The PDK used here is IHP SG13G2 with a modified .lib file: the timing, capacitance and power values were changed, while the .lef, .gds and wire RC files are unchanged. All results below are for the modified .lib, and differ from what the original PDK gives.

==> src/rtl/mpf_vtp_pkg.sv <==
// Shared VTP lookup request/response payload types used by the port arbiter
// and the per-channel logic it serves.
package mpf_vtp_pkg;

  typedef struct packed {
    logic [47:0] va;
    logic [7:0]  req_id;
  } t_mpf_vtp_lookup_req;

  typedef struct packed {
    logic [47:0] pa;
    logic        error;
  } t_mpf_vtp_lookup_rsp;

endpackage

==> src/rtl/mpf_vtp_arb_fifo.sv <==
// Small synchronous FIFO with occupancy count. The head entry is visible on
// dout without a pop. Pushes when full and pops when empty are ignored.
module mpf_vtp_arb_fifo #(
  parameter int WIDTH = 8,
  parameter int DEPTH = 8
)(
  input  logic                       clk,
  input  logic                       reset_n,
  input  logic                       push,
  input  logic [WIDTH-1:0]           din,
  input  logic                       pop,
  output logic [WIDTH-1:0]           dout,
  output logic [$clog2(DEPTH):0]     count
);
  localparam int PTR_W = $clog2(DEPTH);
  localparam int CNT_W = PTR_W + 1;

  logic [WIDTH-1:0] mem [DEPTH];
  logic [PTR_W-1:0] wr_ptr;
  logic [PTR_W-1:0] rd_ptr;
  logic             do_push;
  logic             do_pop;

  assign do_push = push && (count != CNT_W'(DEPTH));
  assign do_pop  = pop && (count != '0);
  assign dout    = mem[rd_ptr];

  always_ff @(posedge clk or negedge reset_n) begin
    if (!reset_n) begin
      wr_ptr <= '0;
      rd_ptr <= '0;
      count  <= '0;
    end else begin
      if (do_push) wr_ptr <= wr_ptr + 1'b1;
      if (do_pop)  rd_ptr <= rd_ptr + 1'b1;
      count <= count + CNT_W'(do_push) - CNT_W'(do_pop);
    end
  end

  always_ff @(posedge clk) begin
    if (do_push) mem[wr_ptr] <= din;
  end

endmodule

==> src/rtl/mpf_vtp_port_arb.sv <==
// Shares one downstream VTP port among N_PORTS requesters: per-port ingress
// FIFOs, round-robin grant, and an in-order tag FIFO to route responses back.
module mpf_vtp_port_arb
  import mpf_vtp_pkg::*;
#(
  parameter int N_PORTS         = 4,
  parameter int REQ_W           = $bits(t_mpf_vtp_lookup_req),
  parameter int RSP_W           = $bits(t_mpf_vtp_lookup_rsp),
  parameter int IN_DEPTH        = 8,
  parameter int AF_SLACK        = 3,
  parameter int MAX_OUTSTANDING = 32
)(
  input  logic                     clk,
  input  logic                     reset_n,
  input  logic [N_PORTS-1:0]       up_reqEn,
  input  logic [N_PORTS*REQ_W-1:0] up_req,
  input  logic [N_PORTS-1:0]       up_reqAddrIsVirtual,
  input  logic [N_PORTS-1:0]       up_reqIsOrdered,
  output logic [N_PORTS-1:0]       up_almostFullToAFU,
  output logic [N_PORTS-1:0]       up_rspValid,
  output logic [RSP_W-1:0]         up_rsp,
  input  logic [N_PORTS-1:0]       up_almostFullFromFIU,
  output logic                     dn_reqEn,
  output logic [REQ_W-1:0]         dn_req,
  output logic                     dn_reqAddrIsVirtual,
  output logic                     dn_reqIsOrdered,
  input  logic                     dn_almostFullToAFU,
  input  logic                     dn_rspValid,
  input  logic [RSP_W-1:0]         dn_rsp,
  output logic                     dn_almostFullFromFIU,
  output logic                     err_rsp_no_tag
);
  localparam int IDX_W     = (N_PORTS > 1) ? $clog2(N_PORTS) : 1;
  localparam int ENT_W     = REQ_W + 2;
  localparam int IN_CNT_W  = $clog2(IN_DEPTH) + 1;
  localparam int TAG_CNT_W = $clog2(MAX_OUTSTANDING) + 1;
  localparam int AF_LEVEL  = IN_DEPTH - AF_SLACK;

  typedef logic [IDX_W-1:0] t_port_idx;

  logic [ENT_W-1:0]    in_dout  [N_PORTS];
  logic [IN_CNT_W-1:0] in_count [N_PORTS];
  logic [N_PORTS-1:0]  in_empty;
  logic [N_PORTS-1:0]  in_full;
  logic [N_PORTS-1:0]  in_pop;

  t_port_idx            rr_ptr;
  t_port_idx            cand;
  logic                 can_issue;
  logic                 gnt_vld_p0;
  t_port_idx            gnt_idx_p0;
  logic [ENT_W-1:0]     gnt_ent_p0;

  t_port_idx            tag_head;
  logic [TAG_CNT_W-1:0] tag_count;
  logic                 tag_empty;
  logic                 tag_full;

  for (genvar gi = 0; gi < N_PORTS; gi++) begin : g_in
    mpf_vtp_arb_fifo #(
      .WIDTH (ENT_W),
      .DEPTH (IN_DEPTH)
    ) u_in_fifo (
      .clk     (clk),
      .reset_n (reset_n),
      .push    (up_reqEn[gi]),
      .din     ({up_req[gi*REQ_W +: REQ_W], up_reqAddrIsVirtual[gi], up_reqIsOrdered[gi]}),
      .pop     (in_pop[gi]),
      .dout    (in_dout[gi]),
      .count   (in_count[gi])
    );

    assign in_empty[gi] = (in_count[gi] == '0);
    assign in_full[gi]  = (in_count[gi] == IN_CNT_W'(IN_DEPTH));

    a_no_overflow: assert property (@(posedge clk) disable iff (!reset_n)
      !(up_reqEn[gi] && in_full[gi]));
    a_flags_exclusive: assert property (@(posedge clk) disable iff (!reset_n)
      !(up_reqEn[gi] && up_reqAddrIsVirtual[gi] && up_reqIsOrdered[gi]));
  end

  mpf_vtp_arb_fifo #(
    .WIDTH (IDX_W),
    .DEPTH (MAX_OUTSTANDING)
  ) u_tag_fifo (
    .clk     (clk),
    .reset_n (reset_n),
    .push    (gnt_vld_p0),
    .din     (gnt_idx_p0),
    .pop     (dn_rspValid),
    .dout    (tag_head),
    .count   (tag_count)
  );

  assign tag_empty = (tag_count == '0);
  assign tag_full  = (tag_count == TAG_CNT_W'(MAX_OUTSTANDING));
  assign can_issue = !dn_almostFullToAFU && !tag_full;

  // Stage p0: round-robin search starting at rr_ptr, pop the winner
  always_comb begin
    gnt_vld_p0 = 1'b0;
    gnt_idx_p0 = '0;
    cand       = '0;
    in_pop     = '0;
    if (can_issue) begin
      for (int k = 0; k < N_PORTS; k++) begin
        cand = t_port_idx'((int'(rr_ptr) + k) % N_PORTS);
        if (!gnt_vld_p0 && !in_empty[cand]) begin
          gnt_vld_p0 = 1'b1;
          gnt_idx_p0 = cand;
        end
      end
      in_pop[gnt_idx_p0] = gnt_vld_p0;
    end
  end

  assign gnt_ent_p0 = in_dout[gnt_idx_p0];

  // Stage p1: registered downstream request and upstream response
  always_ff @(posedge clk or negedge reset_n) begin
    if (!reset_n) begin
      rr_ptr               <= '0;
      dn_reqEn             <= 1'b0;
      up_rspValid          <= '0;
      err_rsp_no_tag       <= 1'b0;
      up_almostFullToAFU   <= '1;
      dn_almostFullFromFIU <= 1'b1;
    end else begin
      dn_reqEn <= gnt_vld_p0;
      if (gnt_vld_p0) begin
        rr_ptr <= (int'(gnt_idx_p0) == N_PORTS - 1) ? '0 : gnt_idx_p0 + 1'b1;
      end
      if (dn_rspValid && !tag_empty) begin
        up_rspValid <= N_PORTS'(1) << tag_head;
      end else begin
        up_rspValid <= '0;
      end
      if (dn_rspValid && tag_empty) err_rsp_no_tag <= 1'b1;
      for (int i = 0; i < N_PORTS; i++) begin
        up_almostFullToAFU[i] <= (in_count[i] >= IN_CNT_W'(AF_LEVEL));
      end
      dn_almostFullFromFIU <= |up_almostFullFromFIU;
    end
  end

  always_ff @(posedge clk) begin
    if (gnt_vld_p0) {dn_req, dn_reqAddrIsVirtual, dn_reqIsOrdered} <= gnt_ent_p0;
    if (dn_rspValid) up_rsp <= dn_rsp;
  end

endmodule

==> config.mk <==
export PLATFORM = ihp-sg13g2
export DESIGN_NAME = mpf_vtp_port_arb
export DESIGN_NICKNAME = d
export VERILOG_FILES = /design/src/rtl/mpf_vtp_pkg.sv /design/src/rtl/mpf_vtp_arb_fifo.sv /design/src/rtl/mpf_vtp_port_arb.sv
export SDC_FILE = /design/constraint.sdc
export NUM_CORES = 2
export LEC_CHECK = 0
export BUFFER_PORTS_ARGS = -buffer_cell sg13g2_buf_2
export CAP_MARGIN = 20
export CORE_MARGIN = 24
export CORE_UTILIZATION = 50
export DETAILED_ROUTE_END_ITERATION = 8
export LIB_FILES = /design/modified/sg13g2_stdcell_typ_1p20V_25C.lib
export PLACE_DENSITY_LB_ADDON = 0.12
export SLEW_MARGIN = 5
export SYNTH_ARGS = -nofsm -noshare
export SYNTH_HDL_FRONTEND = slang
export SYNTH_SLANG_ARGS = --single-unit
==> constraint.sdc <==
create_clock -name clk -period 2.1 [get_ports clk]
set_clock_uncertainty 0.15 [all_clocks]
set_input_delay 0.315 -clock clk [delete_from_list [all_inputs] [get_ports clk]]
set_output_delay 0.315 -clock clk [all_outputs]
set_load 0.02 [all_outputs]
==> ihp-sg13g2_excerpts/config.mk <==
# Some lines of ihp-sg13g2/config.mk
# A value set with ?= is a default, which the design's own settings replace.
export DONT_USE_CELLS += \
sg13g2_lgcp_1 \
sg13g2_sighold \
sg13g2_slgcp_1 \
sg13g2_dfrbp_2
export MIN_ROUTING_LAYER    ?= Metal2
export MAX_ROUTING_LAYER    ?= Metal5
==> ihp-sg13g2_excerpts/tech.lef <==
# Some lines of ihp-sg13g2/lef/sg13g2_tech.lef
LAYER Metal1
  TYPE ROUTING ;
  DIRECTION HORIZONTAL ;
  PITCH 0.42 ;
  WIDTH 0.16 ;
END Metal1
LAYER Metal2
  TYPE ROUTING ;
  DIRECTION VERTICAL ;
  PITCH 0.48 ;
  WIDTH 0.20 ;
END Metal2
LAYER Metal3
  TYPE ROUTING ;
  DIRECTION HORIZONTAL ;
  PITCH 0.42 ;
  WIDTH 0.20 ;
END Metal3
LAYER Metal4
  TYPE ROUTING ;
  DIRECTION VERTICAL ;
  PITCH 0.48 ;
  WIDTH 0.20 ;
END Metal4
LAYER Metal5
  TYPE ROUTING ;
  DIRECTION HORIZONTAL ;
  PITCH 0.42 ;
  WIDTH 0.20 ;
END Metal5
# Some lines of ihp-sg13g2/lef/sg13g2_stdcell.lef
SITE CoreSite
  CLASS CORE ;
  SIZE 0.48 BY 3.78 ;
END CoreSite
==> ihp-sg13g2_excerpts/setRC.tcl <==
# Some lines of ihp-sg13g2/setRC.tcl
# kohm/um and pF/um, for estimates until the routed wires are extracted.
set_layer_rc -layer Metal2 -resistance 2.53519E-03 -capacitance 1.69121E-04
set_layer_rc -layer Metal3 -resistance 1.54329E-03 -capacitance 1.82832E-04
set_layer_rc -layer Metal4 -resistance 6.31424E-04 -capacitance 1.66454E-04
set_layer_rc -layer Metal5 -resistance 6.84051E-04 -capacitance 8.57431E-05
set_wire_rc -signal -resistance 2.07259E-03 -capacitance 1.73072E-04
set_wire_rc -clock -resistance 2.48603E-03 -capacitance 1.44812E-04
==> ihp-sg13g2_excerpts/modified/cells.lib <==
/* Modified .lib (not the original IHP SG13G2 values) */
/* Excerpt of the modified library that the flow read. It holds, for a selection of cell families,
   the type with the most instances after synthesis. Some cells of the worst setup path after
   synthesis are included. Some of that path's arcs have their delay table, with only the index
   points near the path's slews and loads. Of an arc's conditions, only those that set its delay on
   the path are kept. Further tables are examples, with their first few index points only.
   Everything else is left out. */
/* /design/modified/sg13g2_stdcell_typ_1p20V_25C.lib (modified) */
library (sg13g2_stdcell_typ_1p20V_25C) {
  delay_model : table_lookup;
  capacitive_load_unit (1,pf);
  leakage_power_unit : "1pW";
  time_unit : "1ns";
  voltage_unit : "1V";
  input_threshold_pct_fall : 50;
  input_threshold_pct_rise : 50;
  nom_voltage : 1.2;
  output_threshold_pct_fall : 50;
  output_threshold_pct_rise : 50;
  slew_lower_threshold_pct_fall : 20;
  slew_lower_threshold_pct_rise : 20;
  slew_upper_threshold_pct_fall : 80;
  slew_upper_threshold_pct_rise : 80;
  power_lut_template (POWER_7x7ds1) {
    variable_1 : input_transition_time;
    variable_2 : total_output_net_capacitance;
  }
  lu_table_template (TIMING_DELAY_7x7ds1) {
    variable_1 : input_net_transition;
    variable_2 : total_output_net_capacitance;
  }
  power_lut_template (passive_POWER_7x1ds1) {
    variable_1 : input_transition_time;
  }
  cell (sg13g2_a21oi_1) {
    area : 9.072;
    cell_leakage_power : 117.911;
    pin (Y) {
      direction : "output";
      function : "!((A1*A2)+B1)";
      max_capacitance : 0.3;
    }
    pin (A1) {
      direction : "input";
      capacitance : 0.00253169;
    }
    pin (A2) {
      direction : "input";
      capacitance : 0.00256157;
    }
    pin (B1) {
      direction : "input";
      capacitance : 0.00241776;
    }
  }
  cell (sg13g2_a221oi_1) {
    area : 14.5152;
    pin (Y) {
      direction : "output";
      function : "!((A1*A2)+(B1*B2)+C1)";
      max_capacitance : 0.3;
      timing () {
        related_pin : "B1";
        timing_sense : negative_unate;
        timing_type : combinational;
        when : "(A1 * !A2 * B2 * !C1)";
        cell_rise (TIMING_DELAY_7x7ds1) {
          index_1 ("0.0186, 0.0966");
          index_2 ("0.001, 0.0234");
          values ( \
            "0.0925725, 0.287345", \
            "0.118442, 0.316171" \
          );
        }
      }
    }
    pin (A1) {
      direction : "input";
      capacitance : 0.0024919;
    }
    pin (A2) {
      direction : "input";
      capacitance : 0.00252207;
    }
    pin (B1) {
      direction : "input";
      capacitance : 0.00245661;
    }
    pin (B2) {
      direction : "input";
      capacitance : 0.0025373;
    }
    pin (C1) {
      direction : "input";
      capacitance : 0.00239896;
    }
  }
  cell (sg13g2_and2_1) {
    area : 9.072;
    cell_leakage_power : 188.526;
    pin (X) {
      direction : "output";
      function : "(A*B)";
      max_capacitance : 0.3;
      timing () {
        related_pin : "A";
        timing_sense : positive_unate;
        timing_type : combinational;
        cell_rise (TIMING_DELAY_7x7ds1) {
          index_1 ("0.0186, 0.0966, 0.174");
          index_2 ("0.001, 0.0234");
          values ( \
            "0.0649715, 0.13238", \
            "0.0965175, 0.16488", \
            "0.117219, 0.186391" \
          );
        }
      }
    }
    pin (A) {
      direction : "input";
      capacitance : 0.0022883;
    }
    pin (B) {
      direction : "input";
      capacitance : 0.00228251;
    }
  }
  cell (sg13g2_buf_1) {
    area : 7.2576;
    cell_leakage_power : 103.698;
    pin (X) {
      direction : "output";
      function : "A";
      max_capacitance : 0.3;
      internal_power () {
        related_pin : "A";
        rise_power (POWER_7x7ds1) {
          index_1 ("0.0186, 0.0966");
          index_2 ("0.001, 0.0234, 0.039");
          values ( \
            "0.00274292, 0.00293972, 0.00293467", \
            "0.00261266, 0.00277397, 0.00281084" \
          );
        }
      }
    }
    pin (A) {
      direction : "input";
      capacitance : 0.00210495;
    }
  }
  cell (sg13g2_buf_4) {
    area : 14.5152;
    pin (X) {
      direction : "output";
      function : "A";
      max_capacitance : 1.2;
      timing () {
        related_pin : "A";
        timing_sense : positive_unate;
        timing_type : combinational;
        cell_fall (TIMING_DELAY_7x7ds1) {
          index_1 ("0.0186, 0.0966");
          index_2 ("0.001, 0.0936, 0.156");
          values ( \
            "0.0618202, 0.12538, 0.160438", \
            "0.0988466, 0.163404, 0.198619" \
          );
        }
      }
    }
    pin (A) {
      direction : "input";
      capacitance : 0.003443;
    }
  }
  cell (sg13g2_dfrbpq_1) {
    area : 48.9888;
    cell_leakage_power : 490.095;
    pin (Q) {
      direction : "output";
      function : "IQ";
      max_capacitance : 0.3;
      timing () {
        related_pin : "CLK";
        timing_sense : non_unate;
        timing_type : rising_edge;
        cell_fall (TIMING_DELAY_7x7ds1) {
          index_1 ("0.0186, 0.0966, 0.174");
          index_2 ("0.001, 0.0234");
          values ( \
            "0.129599, 0.175659", \
            "0.161191, 0.207357", \
            "0.182429, 0.22857" \
          );
        }
      }
    }
    pin (CLK) {
      direction : "input";
      capacitance : 0.00191108;
      internal_power () {
        rise_power (passive_POWER_7x1ds1) {
          index_1 ("0.0186, 0.0966, 0.174");
          values ( \
            "0.00607574, 0.00586328, 0.00587779" \
          );
        }
      }
    }
    pin (D) {
      direction : "input";
      capacitance : 0.000979538;
    }
    pin (RESET_B) {
      direction : "input";
      capacitance : 0.0035098;
    }
    ff (IQ,IQN) {
      clear : "RESET_B'";
      clocked_on : "CLK";
      next_state : "D";
    }
  }
  cell (sg13g2_inv_1) {
    area : 5.4432;
    cell_leakage_power : 63.0032;
    pin (Y) {
      direction : "output";
      function : "!(A)";
      max_capacitance : 0.3;
      timing () {
        related_pin : "A";
        timing_sense : negative_unate;
        timing_type : combinational;
        cell_rise (TIMING_DELAY_7x7ds1) {
          index_1 ("0.0186, 0.0966, 0.174");
          index_2 ("0.001, 0.0234");
          values ( \
            "0.0193308, 0.0798031", \
            "0.0374434, 0.119736", \
            "0.0464917, 0.151368" \
          );
        }
      }
    }
    pin (A) {
      direction : "input";
      capacitance : 0.0028101;
    }
  }
  cell (sg13g2_mux2_1) {
    area : 18.144;
    cell_leakage_power : 216.778;
    pin (X) {
      direction : "output";
      function : "(!S*A0)+(S*A1)";
      max_capacitance : 0.3;
      timing () {
        related_pin : "A1";
        timing_sense : positive_unate;
        timing_type : combinational;
        cell_fall (TIMING_DELAY_7x7ds1) {
          index_1 ("0.0186, 0.0966, 0.174");
          index_2 ("0.001, 0.0234");
          values ( \
            "0.119302, 0.211275", \
            "0.15827, 0.251458", \
            "0.18782, 0.283621" \
          );
        }
      }
      internal_power () {
        related_pin : "S";
        rise_power (POWER_7x7ds1) {
          index_1 ("0.0186, 0.0966");
          index_2 ("0.001, 0.0234");
          values ( \
            "0.00490146, 0.00510698", \
            "0.00485213, 0.00504723" \
          );
        }
      }
    }
    pin (A0) {
      direction : "input";
      capacitance : 0.00239127;
    }
    pin (A1) {
      direction : "input";
      capacitance : 0.00248076;
    }
    pin (S) {
      direction : "input";
      capacitance : 0.00434327;
    }
  }
  cell (sg13g2_nand2_1) {
    area : 7.2576;
    cell_leakage_power : 105.619;
    pin (Y) {
      direction : "output";
      function : "!(A*B)";
      max_capacitance : 0.3;
    }
    pin (A) {
      direction : "input";
      capacitance : 0.00202015;
    }
    pin (B) {
      direction : "input";
      capacitance : 0.00208468;
    }
  }
  cell (sg13g2_nand4_1) {
    area : 10.8864;
    pin (Y) {
      direction : "output";
      function : "!(A*B*C*D)";
      max_capacitance : 0.3;
      timing () {
        related_pin : "D";
        timing_sense : negative_unate;
        timing_type : combinational;
        cell_fall (TIMING_DELAY_7x7ds1) {
          index_1 ("0.0186, 0.0966");
          index_2 ("0.001, 0.0234");
          values ( \
            "0.0696833, 0.219148", \
            "0.091387, 0.243587" \
          );
        }
      }
    }
    pin (A) {
      direction : "input";
      capacitance : 0.00200972;
    }
    pin (B) {
      direction : "input";
      capacitance : 0.00210724;
    }
    pin (C) {
      direction : "input";
      capacitance : 0.00212035;
    }
    pin (D) {
      direction : "input";
      capacitance : 0.00209954;
    }
  }
  cell (sg13g2_nor2b_1) {
    area : 9.072;
    cell_leakage_power : 126.35;
    pin (Y) {
      direction : "output";
      function : "!(A+!B_N)";
      max_capacitance : 0.3;
      timing () {
        related_pin : "B_N";
        timing_sense : positive_unate;
        timing_type : combinational;
        cell_rise (TIMING_DELAY_7x7ds1) {
          index_1 ("0.0186, 0.0966");
          index_2 ("0.001, 0.0234");
          values ( \
            "0.0675772, 0.191007", \
            "0.0991033, 0.222766" \
          );
        }
      }
    }
    pin (A) {
      direction : "input";
      capacitance : 0.00219261;
    }
    pin (B_N) {
      direction : "input";
      capacitance : 0.00169945;
    }
  }
  cell (sg13g2_o21ai_1) {
    area : 9.072;
    cell_leakage_power : 205.157;
    pin (Y) {
      direction : "output";
      function : "!((A1+A2)*B1)";
      max_capacitance : 0.3;
      timing () {
        related_pin : "A1";
        timing_sense : negative_unate;
        timing_type : combinational;
        cell_rise (TIMING_DELAY_7x7ds1) {
          index_1 ("0.0186, 0.0966");
          index_2 ("0.001, 0.0234, 0.039");
          values ( \
            "0.0721888, 0.241517, 0.357463", \
            "0.102976, 0.276515, 0.392766" \
          );
        }
      }
    }
    pin (A1) {
      direction : "input";
      capacitance : 0.00333783;
    }
    pin (A2) {
      direction : "input";
      capacitance : 0.00330719;
    }
    pin (B1) {
      direction : "input";
      capacitance : 0.00317753;
    }
  }
  cell (sg13g2_or4_1) {
    area : 14.5152;
    cell_leakage_power : 114.18;
    pin (X) {
      direction : "output";
      function : "(A+B+C+D)";
      max_capacitance : 0.3;
      timing () {
        related_pin : "B";
        timing_sense : positive_unate;
        timing_type : combinational;
        cell_fall (TIMING_DELAY_7x7ds1) {
          index_1 ("0.0186, 0.0966");
          index_2 ("0.001, 0.0234, 0.039");
          values ( \
            "0.141433, 0.209241, 0.241406", \
            "0.162124, 0.230054, 0.26236" \
          );
        }
      }
    }
    pin (A) {
      direction : "input";
      capacitance : 0.00209616;
    }
    pin (B) {
      direction : "input";
      capacitance : 0.00202269;
    }
    pin (C) {
      direction : "input";
      capacitance : 0.00199616;
    }
    pin (D) {
      direction : "input";
      capacitance : 0.00192965;
    }
  }
  cell (sg13g2_tiehi) {
    area : 7.2576;
    cell_leakage_power : 95.8091;
    pin (L_HI) {
      direction : "output";
      function : "1";
    }
  }
  cell (sg13g2_xnor2_1) {
    area : 14.5152;
    cell_leakage_power : 286.307;
    pin (Y) {
      direction : "output";
      function : "!(A^B)";
      max_capacitance : 0.3;
      timing () {
        related_pin : "A";
        timing_sense : non_unate;
        timing_type : combinational;
        cell_rise (TIMING_DELAY_7x7ds1) {
          index_1 ("0.0186, 0.0966");
          index_2 ("0.001, 0.0234");
          values ( \
            "0.0440608, 0.150996", \
            "0.0663696, 0.177052" \
          );
        }
      }
    }
    pin (A) {
      direction : "input";
      capacitance : 0.00421634;
    }
    pin (B) {
      direction : "input";
      capacitance : 0.00381623;
    }
  }
}
Results with the modified .lib:
## Word-level counts from Yosys, hierarchy flattened

Memory sizes are Yosys's and may differ from the RTL's.
Index checks and enable logic that the tools add are counted.

| cells by class | value |
|---|---|
| $add $sub $neg | 24 |
| $lt $le $gt $ge | 11 |
| eq/ne operators | 7 |
| shifts and indexed selects | 1 |
| mux-type cells | 41 |
| bitwise gates (word level) | 2 |
| reduce and logical (&&, ||, !) cells | 37 |

Operators by type and width:

| cell | count |
|---|---|
| $bmux W58 S2 | 1 |
| $mux W58 | 2 |
| $add A3 B1 Y3 const B | 8 |
| $mux W1 | 24 |
| $logic_and A1 B1 Y1 | 17 |
| $add A4 B1 Y4 | 4 |
| $ge A4 B3 Y1 const B | 4 |
| $logic_not A4 Y1 | 4 |
| $ne A4 B4 Y1 const B | 4 |
| $reduce_bool A4 Y1 | 4 |
| $sub A4 B1 Y4 | 4 |
| $lt A2 B3 Y1 const B | 5 |
| $mux W2 | 7 |
| $add A5 B1 Y5 const B | 2 |
| $logic_not A1 Y1 | 9 |
| $bmux W1 S2 | 4 |
| $mux W4 | 2 |
| $add A6 B1 Y6 | 1 |
| $eq A6 B6 Y1 const B | 1 |
| $logic_not A6 Y1 | 1 |
| $ne A6 B6 Y1 const B | 1 |
| $reduce_bool A6 Y1 | 1 |
| $sub A6 B1 Y6 | 1 |
| $add A2 B1 Y2 const B | 2 |
| other kinds (9) | 10 |

| word-level totals | value |
|---|---|
| bits in registers | 176 |
| memory bits (writable) | 1,920 |
| input bits | 293 |
| output and inout port bits | 118 |
| logic and storage cells | 153 |
| memories kept | 5 |

Memories:

| memory | depth | width | rd ports | clocked after memory_dff | write ports | RTL line | RTL |
|---|---|---|---|---|---|---|---|
| g_in[0].u_in_fifo.mem | 8 | 58 | 1 | 0 | 1 | mpf_vtp_arb_fifo.sv:18 | `logic [WIDTH-1:0] mem [DEPTH];` |
| g_in[1].u_in_fifo.mem | 8 | 58 | 1 | 0 | 1 | mpf_vtp_arb_fifo.sv:18 |  |
| g_in[2].u_in_fifo.mem | 8 | 58 | 1 | 0 | 1 | mpf_vtp_arb_fifo.sv:18 |  |
| g_in[3].u_in_fifo.mem | 8 | 58 | 1 | 0 | 1 | mpf_vtp_arb_fifo.sv:18 |  |
| u_tag_fifo.mem | 32 | 2 | 1 | 0 | 1 | mpf_vtp_arb_fifo.sv:18 |  |

## Longest topological paths before layout

| logic depth | value |
|---|---|
| depth in word-level cells | 25 |
| mapped depth | 14 |
| mapped depth without buffers | 8 |

## Hierarchy

Synthesis repeated with hierarchy kept, for this count alone.

| unflattened totals | value |
|---|---|
| cell total of the unflattened synthesis | 6,416 |
| area total of the unflattened synthesis | 182,889.4 um^2 |

Modules (own cells, without submodules):

| module | times used | cells an instance | area each (um^2) | seq. area each (um^2) |
|---|---|---|---|---|
| mpf_vtp_arb_fifo (g_in[2].u_in_fifo ...) | 2 | 1,331 | 40,522.8 | 23,220.7 |
| mpf_vtp_arb_fifo (g_in[0].u_in_fifo) | 1 | 1,331 | 40,542.7 | 23,220.7 |
| mpf_vtp_arb_fifo (g_in[1].u_in_fifo) | 1 | 1,331 | 40,513.7 | 23,220.7 |
| mpf_vtp_port_arb | 1 | 765 | 12,983.8 | 5,878.7 |
| mpf_vtp_arb_fifo (u_tag_fifo) | 1 | 327 | 7,803.7 | 3,919.1 |

## Least setup slack after synthesis

OpenSTA, ideal clock, no wires.

| timing | value |
|---|---|
| path type | register -> register |
| start point | reg g_in[0].u_in_fifo.count[1] |
| end point | reg g_in[0].u_in_fifo.count[3] |
| setup time | 0.100 ns |
| arrival | 1.400 ns |
| required time | 1.850 ns |
| path slack | 0.451 ns |
| stages on the path, launching flop included | 13 |
| path buffers | 5 |
| clock period less this slack | 1.649 ns |
| cells stage by stage | dfrbpq_1 -> buf_16 -> or4_1 -> buf_4 -> mux2_1 -> a221oi_1 -> buf_4 -> buf_8 -> nand3b_1 -> buf_8 -> nand4_1 -> mux2_1 -> nor2b_1 |

| between the ends | value |
|---|---|
| word-level cells in the longest chain between the ends | 25 |
| elaborated cells between the ends (all ways) | 44 |
| classes of those cells | 2 x add/sub; 2 x order compare; 1 x eq/ne; 24 x mux; 1 x bitwise; 14 x reduce/logical |

RTL lines:

| what | RTL line | RTL |
|---|---|---|
| start, declared | mpf_vtp_arb_fifo.sv:13 | `output logic [$clog2(DEPTH):0] count` |
| start signal, assigned | mpf_vtp_arb_fifo.sv:36 | `count <= count + CNT_W'(do_push) - CNT_W'(do_pop);` |
| $logic_not A4 Y1 | mpf_vtp_port_arb.sv:73 | `assign in_empty[gi] = (in_count[gi] == '0);` |
| $bmux W1 S2 | mpf_vtp_port_arb.sv:108 | `if (!gnt_vld_p0 && !in_empty[cand]) begin` |
| $mux W1 (not written as such) | mpf_vtp_port_arb.sv:108 |  |
| $mux W1 | mpf_vtp_port_arb.sv:108 |  |
| $mux W1 | mpf_vtp_port_arb.sv:105 | `if (can_issue) begin` |
| $logic_not A1 Y1 | mpf_vtp_port_arb.sv:108 |  |
| $logic_and A1 B1 Y1 | mpf_vtp_port_arb.sv:108 |  |
| $mux W1 | mpf_vtp_port_arb.sv:108 |  |
| (+9 left out) | n/a |  |
| $lt A2 B3 Y1 (not written as such) or $ge A2 B1 Y1 (tied branches) | mpf_vtp_port_arb.sv:113 | `in_pop[gnt_idx_p0] = gnt_vld_p0;` |
| $logic_and A1 B1 Y1 (not written as such) | mpf_vtp_port_arb.sv:113 |  |
| $mux W1 (not written as such) | mpf_vtp_port_arb.sv:113 |  |
| $demux W1 S2 | mpf_vtp_port_arb.sv:113 |  |
| $and A4 B4 Y4 (no line) | n/a |  |
| $mux W4 | mpf_vtp_port_arb.sv:105 |  |
| $logic_and A1 B1 Y1 | mpf_vtp_arb_fifo.sv:25 | `assign do_pop = pop && (count != '0);` |
| $sub A4 B1 Y4 * | mpf_vtp_arb_fifo.sv:36 |  |

Every way passes the cells marked *; elsewhere a longest branch is shown, timed or not. The select of a mux whose other input is x is not followed.
A chain may end at the register's enable or synchronous reset.

## Final worst setup path

| timing | value |
|---|---|
| start point | reg g_in[3].u_in_fifo.count[3] |
| end point | reg dn_req[18] |

| between the ends | value |
|---|---|
| word-level cells in the longest chain between the ends | 22 |
| elaborated cells between the ends (all ways) | 37 |
| classes of those cells | 26 x mux; 1 x bitwise; 10 x reduce/logical |

RTL lines:

| what | RTL line | RTL |
|---|---|---|
| start, declared | mpf_vtp_arb_fifo.sv:13 |  |
| start signal, assigned | mpf_vtp_arb_fifo.sv:36 |  |
| $logic_not A4 Y1 * | mpf_vtp_port_arb.sv:73 |  |
| $bmux W1 S2 | mpf_vtp_port_arb.sv:108 |  |
| $mux W1 (not written as such) | mpf_vtp_port_arb.sv:108 |  |
| $mux W1 | mpf_vtp_port_arb.sv:108 |  |
| $mux W1 | mpf_vtp_port_arb.sv:105 |  |
| $logic_not A1 Y1 | mpf_vtp_port_arb.sv:108 |  |
| $logic_and A1 B1 Y1 | mpf_vtp_port_arb.sv:108 |  |
| $mux W1 | mpf_vtp_port_arb.sv:108 |  |
| (+4 left out) | n/a |  |
| $mux W1 | mpf_vtp_port_arb.sv:105 |  |
| $logic_not A1 Y1 | mpf_vtp_port_arb.sv:108 |  |
| $logic_and A1 B1 Y1 | mpf_vtp_port_arb.sv:108 |  |
| $mux W2 | mpf_vtp_port_arb.sv:108 |  |
| $mux W2 (2 in series) | mpf_vtp_port_arb.sv:105 |  |
| $not A2 Y3 (not written as such) | mpf_vtp_port_arb.sv:117 | `assign gnt_ent_p0 = in_dout[gnt_idx_p0];` |
| $bmux W58 S2 | mpf_vtp_port_arb.sv:117 |  |
| $mux W58 (not written as such) (2 in series) | mpf_vtp_port_arb.sv:117 |  |
| end signal, assigned | mpf_vtp_port_arb.sv:147 | `if (gnt_vld_p0) {dn_req, dn_reqAddrIsVirtual, dn_reqIsOrdered} <= gnt_ent_p0;` |
| end, declared | mpf_vtp_port_arb.sv:24 | `output logic [REQ_W-1:0] dn_req,` |

Marks and branches as above.

## The excerpt's cells in the synthesized netlist

Cells by type:

| cell | count | total area (um^2) |
|---|---|---|
| dfrbpq_1 | 2,096 | 102,680.5 |
| mux2_1 | 2,059 | 37,358.5 |
| buf_1 | 366 | 2,656.3 |
| nand2_1 | 177 | 1,284.6 |
| a21oi_1 | 161 | 1,460.6 |
| buf_4 | 140 | 2,032.1 |
| o21ai_1 | 130 | 1,179.4 |
| nor2b_1 | 120 | 1,088.6 |
| xnor2_1 | 42 | 609.6 |
| inv_1 | 28 | 152.4 |
| and2_1 | 10 | 90.7 |
| nand4_1 | 8 | 87.1 |
| a221oi_1 | 7 | 101.6 |
| or4_1 | 7 | 101.6 |
| tiehi | 1 | 7.3 |
| other types (21) | 1,117 | 25,225.1 |
| total | 6,469 | 176,116.1 |

## Cell delays on the worst setup path before layout

OpenSTA, ideal clock, no wires.

| launch | value |
|---|---|
| path type | register -> register |
| launch clock arrival | 0.0000 ns |

Arcs:

| cell | arc | edge in and out | slew at the input (ns) | fanout | load (pF) | cell delay (ns) | output arrival (ns) |
|---|---|---|---|---|---|---|---|
| dfrbpq_1 | CLK to Q | rise to fall | 0.0000 | 1 | 0.0156 | 0.1520 | 0.1520 |
| buf_16 | A to X | fall to fall | 0.0473 | 9 | 0.0214 | 0.0796 | 0.2317 |
| or4_1 | B to X | fall to fall | 0.0208 | 1 | 0.0033 | 0.1490 | 0.3806 |
| buf_4 | A to X | fall to fall | 0.0336 | 4 | 0.0096 | 0.0748 | 0.4554 |
| mux2_1 | A1 to X | fall to fall | 0.0229 | 2 | 0.0045 | 0.1357 | 0.5911 |
| a221oi_1 | B1 to Y | fall to rise | 0.0487 | 1 | 0.0036 | 0.1252 | 0.7163 |
| buf_4 | A to X | rise to rise | 0.1120 | 4 | 0.0142 | 0.1282 | 0.8445 |
| buf_8 | A to X | rise to rise | 0.0352 | 9 | 0.0296 | 0.0744 | 0.9189 |
| nand3b_1 | A_N to Y | rise to rise | 0.0286 | 1 | 0.0081 | 0.0670 | 0.9858 |
| buf_8 | A to X | rise to rise | 0.0449 | 6 | 0.0151 | 0.0734 | 1.0592 |
| nand4_1 | D to Y | rise to fall | 0.0221 | 1 | 0.0043 | 0.0927 | 1.1520 |
| mux2_1 | S to X | fall to rise | 0.0736 | 1 | 0.0017 | 0.1738 | 1.3258 |
| nor2b_1 | B_N to Y | rise to rise | 0.0343 | 1 | 0.0010 | 0.0738 | 1.3995 |

| at the end point | value |
|---|---|
| arrival | 1.3995 ns |
| required time | 1.8503 ns |
| path slack | 0.4508 ns |

Results with the modified .lib:
==> metrics.yaml <==
sta:
  rsz0062_at_grt: "false"
  slew_violations: 0
  worst_slack_ns: 0.0749
  drv_fanout: 1
  hold_violations: 0
  period_needed_ns: 2.03
  holdWs_ns: 0.0770
  setup_violations: 0
  post-route-period-util: 0.964
  slew_headroom: 0.766
  fmax_ghz: 0.494
  worstMarginPinSlew_ns: 0.586
place:
  place_hpwl_mm: 291
  io_buffers: 410
  place_congestion: 0.553
  place_ws_ns: -0.0228
cts:
  cts_max_level: 6
  clock-sinks: 2096
  clk_latency_ns: 0.45
  root_buffer: "buf_16"
  cts_buffers: 343
  ctsLongestPathBuffers: 4
  tritoncts: "built"
  clk_pin_slew_ns: 0.02
detailed_routing:
  antenna_left: 0
  route.layer.metal2.wl_mm: 187
  drtPass1Iterations: 5
  vias: 58000
  routed_wl_mm: 375
  drcViolationCount: 0
  via_per_inst: 6.02
  drt_iter0_markers: 2914
  metal4WireLength_mm: 15.0
  route.metal3.wl_mm: 173
  wl_per_cell_um: 38.9
hold_path:
  hp-class: "flop to flop"
  min_from: "g_in[0].u_in_fifo.wr_ptr[2]"
  holdPathStages: 1
pwr:
  peakVddDrop_uv: 15100
  leakagePower_nw: 14800
  p_total_mw: 113
  powerDensity_mw_per_mm2: 523
logic_synthesis:
  ys_seq_elements: 2096
  synth.yosys.warnings: 1
  synth_area_per_cell_um2: 27.2
  synth.distinct_cells: 36
  syn_inst: 6469
  ys_seq_area_frac: 0.583
  synthFlopType: "dfrbpq_1"
  syn_area_mm2: 0.176
die:
  tap-cell-count: 0
  initial_core_util: 0.503
  die_w_um: 641
  rows: 156
  core-area_mm2: 0.350
  die_area_mm2: 0.412
  dieHeight_um: 641
  io_pins: 411
worst_setup_path:
  crit_path_top_delay_cell: "nand3_1"
  worstPathCellList: "nor4_2 -> buf_1 -> nand4_1 -> and4_1 -> nor2_1 -> buf_1 -> nand3_1 -> nand2_1"
  start_kind: "flop"
  cp_data_required_time_ns: 2.28
  cp.arrival_ns: 2.21
  timing.rr.start: "g_in[3].u_in_fifo.count[3]"
  crit_path_start: "g_in[3].u_in_fifo.count[3]"
  cpMostUsedCell: "buf_1"
  critPathKind: "flop to flop"
  worstSetupEndpointType: "flop"
  slowest_delay_ns: 0.34
  r2r_cells: 8
  crit_fanout: 8
layout:
  area_delta_synth_final_pct: 22.7
  utilization: 0.618
  drive_gt1_frac: 0.121
  nets: 9913
  seq_area_mm2: 0.103
  multi_input_area_mm2: 0.0654
  fillers: 16000
grt:
  grt_pass1_vias: 64200
  track_usage: 0.114
  grt_max_degree: 17
  grt_first_pass_wirelength_mm: 539
  grt.overflow.total: 0
  grt_antenna_before_repair: 16
job:
  cap_violations: 0
outcome:
  violations: "fanout limit"
  status: "finished with violations"
-- synth_stat cells (93+ instances only) --
| cell type | count | area (um2) |
|---|---|---|
| a21oi_1 | 161 | 1460 |
| buf_1 | 366 | 2660 |
| buf_2 | 232 | 2100 |
| buf_4 | 140 | 2030 |
| dfrbpq_1 | 2096 | 103000 |
| mux2_1 | 2059 | 37400 |
| mux4_1 | 486 | 18500 |
| nand2_1 | 177 | 1280 |
| nand3_1 | 93 | 844 |
| nor2b_1 | 120 | 1090 |
| o21ai_1 | 130 | 1180 |
-- power by group --
| part | internal, mW | switching, mW |
|---|---|---|
| sequential | 44.5 | 6.72 |
| clock | 12.0 | 10.9 |
| combinational | 16.7 | 22.2 |
-- cells in the final DEF (no fill, tap or decap), types with 6 or more instances in the layout --
cell type / synthesis / layout
a21oi_1: 161 / 157
a221oi_1: 7 / 7
a22oi_1: 61 / 61
and2_1: 10 / 9
buf_1: 366 / 487
buf_16: 3 / 361
buf_2: 232 / 647
buf_4: 140 / 76
buf_8: 43 / 65
dfrbpq_1: 2096 / 2096
dlygate4sd3_1: 0 / 289
inv_1: 28 / 28
mux2_1: 2059 / 2059
mux4_1: 486 / 486
nand2_1: 177 / 177
nand2b_1: 61 / 61
nand3_1: 93 / 93
nand3b_1: 8 / 8
nand4_1: 8 / 8
nor2_1: 53 / 53
nor2b_1: 120 / 120
nor3_1: 26 / 26
nor4_1: 10 / 9
o21ai_1: 130 / 130
or2_1: 6 / 6
or4_1: 7 / 7
tiehi: 1 / 2027
xnor2_1: 42 / 42
xor2_1: 10 / 10
-- area by class of cell --
type / instances / area share
clock buffer: 361 / 0.0758
multi-input combinational: 3559 / 0.302
antenna: 4 / 0.000101
sequential: 2096 / 0.475
inverter: 29 / 0.000756
tie: 2027 / 0.0681
timing repair buffer: 1564 / 0.0776
-- through the flow --
stage,setup TNS (ns),instance area [um2],cells
after floorplan,0,191000,8495
after global placement,-0.00145,195000,8980
after detailed placement,-0.0228,195000,8980
after CTS,0,216000,9630
after global routing,0,216000,9638
final,0,216000,9640
-- logic make-up after synthesis --
group,count (synthesis),synth area share
AO/OA/AOI/OAI,364,0.0197
XOR/XNOR,52,0.00429
buffers and inverters,813,0.0460
flip-flops,2096,0.583
multiplexers,2545,0.317
other,1,0.0000412
AND/OR/NAND/NOR,598,0.0297
-- final timing paths --
check | to | slack (ns)
min in group asynchronous | u_tag_fifo.wr_ptr[1] | 0.41
max | dn_req[18] | 0.07
max reg2reg | dn_req[18] | 0.07
min reg2reg | g_in[0].u_in_fifo.wr_ptr[2] | 0.08
min | g_in[0].u_in_fifo.wr_ptr[2] | 0.08
max in group asynchronous | g_in[1].u_in_fifo.count[0] | 0.87
-- sequential cells by signal (all words and copies together), names as in the netlist, 2 cells and up --
| register | count |
|---|---|
| up_rsp | 49 |
| g_in.u_in_fifo.count | 16 |
| u_tag_fifo.mem | 64 |
| g_in.u_in_fifo.mem | 1856 |
| rr_ptr | 2 |
| up_almostFullToAFU | 4 |
| u_tag_fifo.rd_ptr | 5 |
| g_in.u_in_fifo.wr_ptr | 12 |
| u_tag_fifo.count | 6 |
| up_rspValid | 4 |
| u_tag_fifo.wr_ptr | 5 |
| dn_req | 56 |
| g_in.u_in_fifo.rd_ptr | 12 |
-- per-layer routing --
metal / vias up / track usage / share of wire
Metal1: 30000 / - / -
Metal2: 27100 / 0.259 / 0.50
Metal3: 937 / 0.193 / 0.46
Metal4: 26 / 0.0107 / 0.040
Metal5: - / 0 / 0.00056
-- timing repair --
item | CTS | global route
gates resized for setup | 0 | 20
setup buffers | 0 | 6
endpoints found under the setup margin | 0 | 42
endpoints found under the hold margin | 1928 | 0
hold buffers | 289 | 0
-- worst max-delay path: cells and delay by family (launching register included) --
kind                   cells  cell delay, ns
buffers and inverters      2            0.35
DFF                        1            0.19
and+or+nand+nor            6            1.23
No activity file was read; power rests on OpenSTA's default activity.
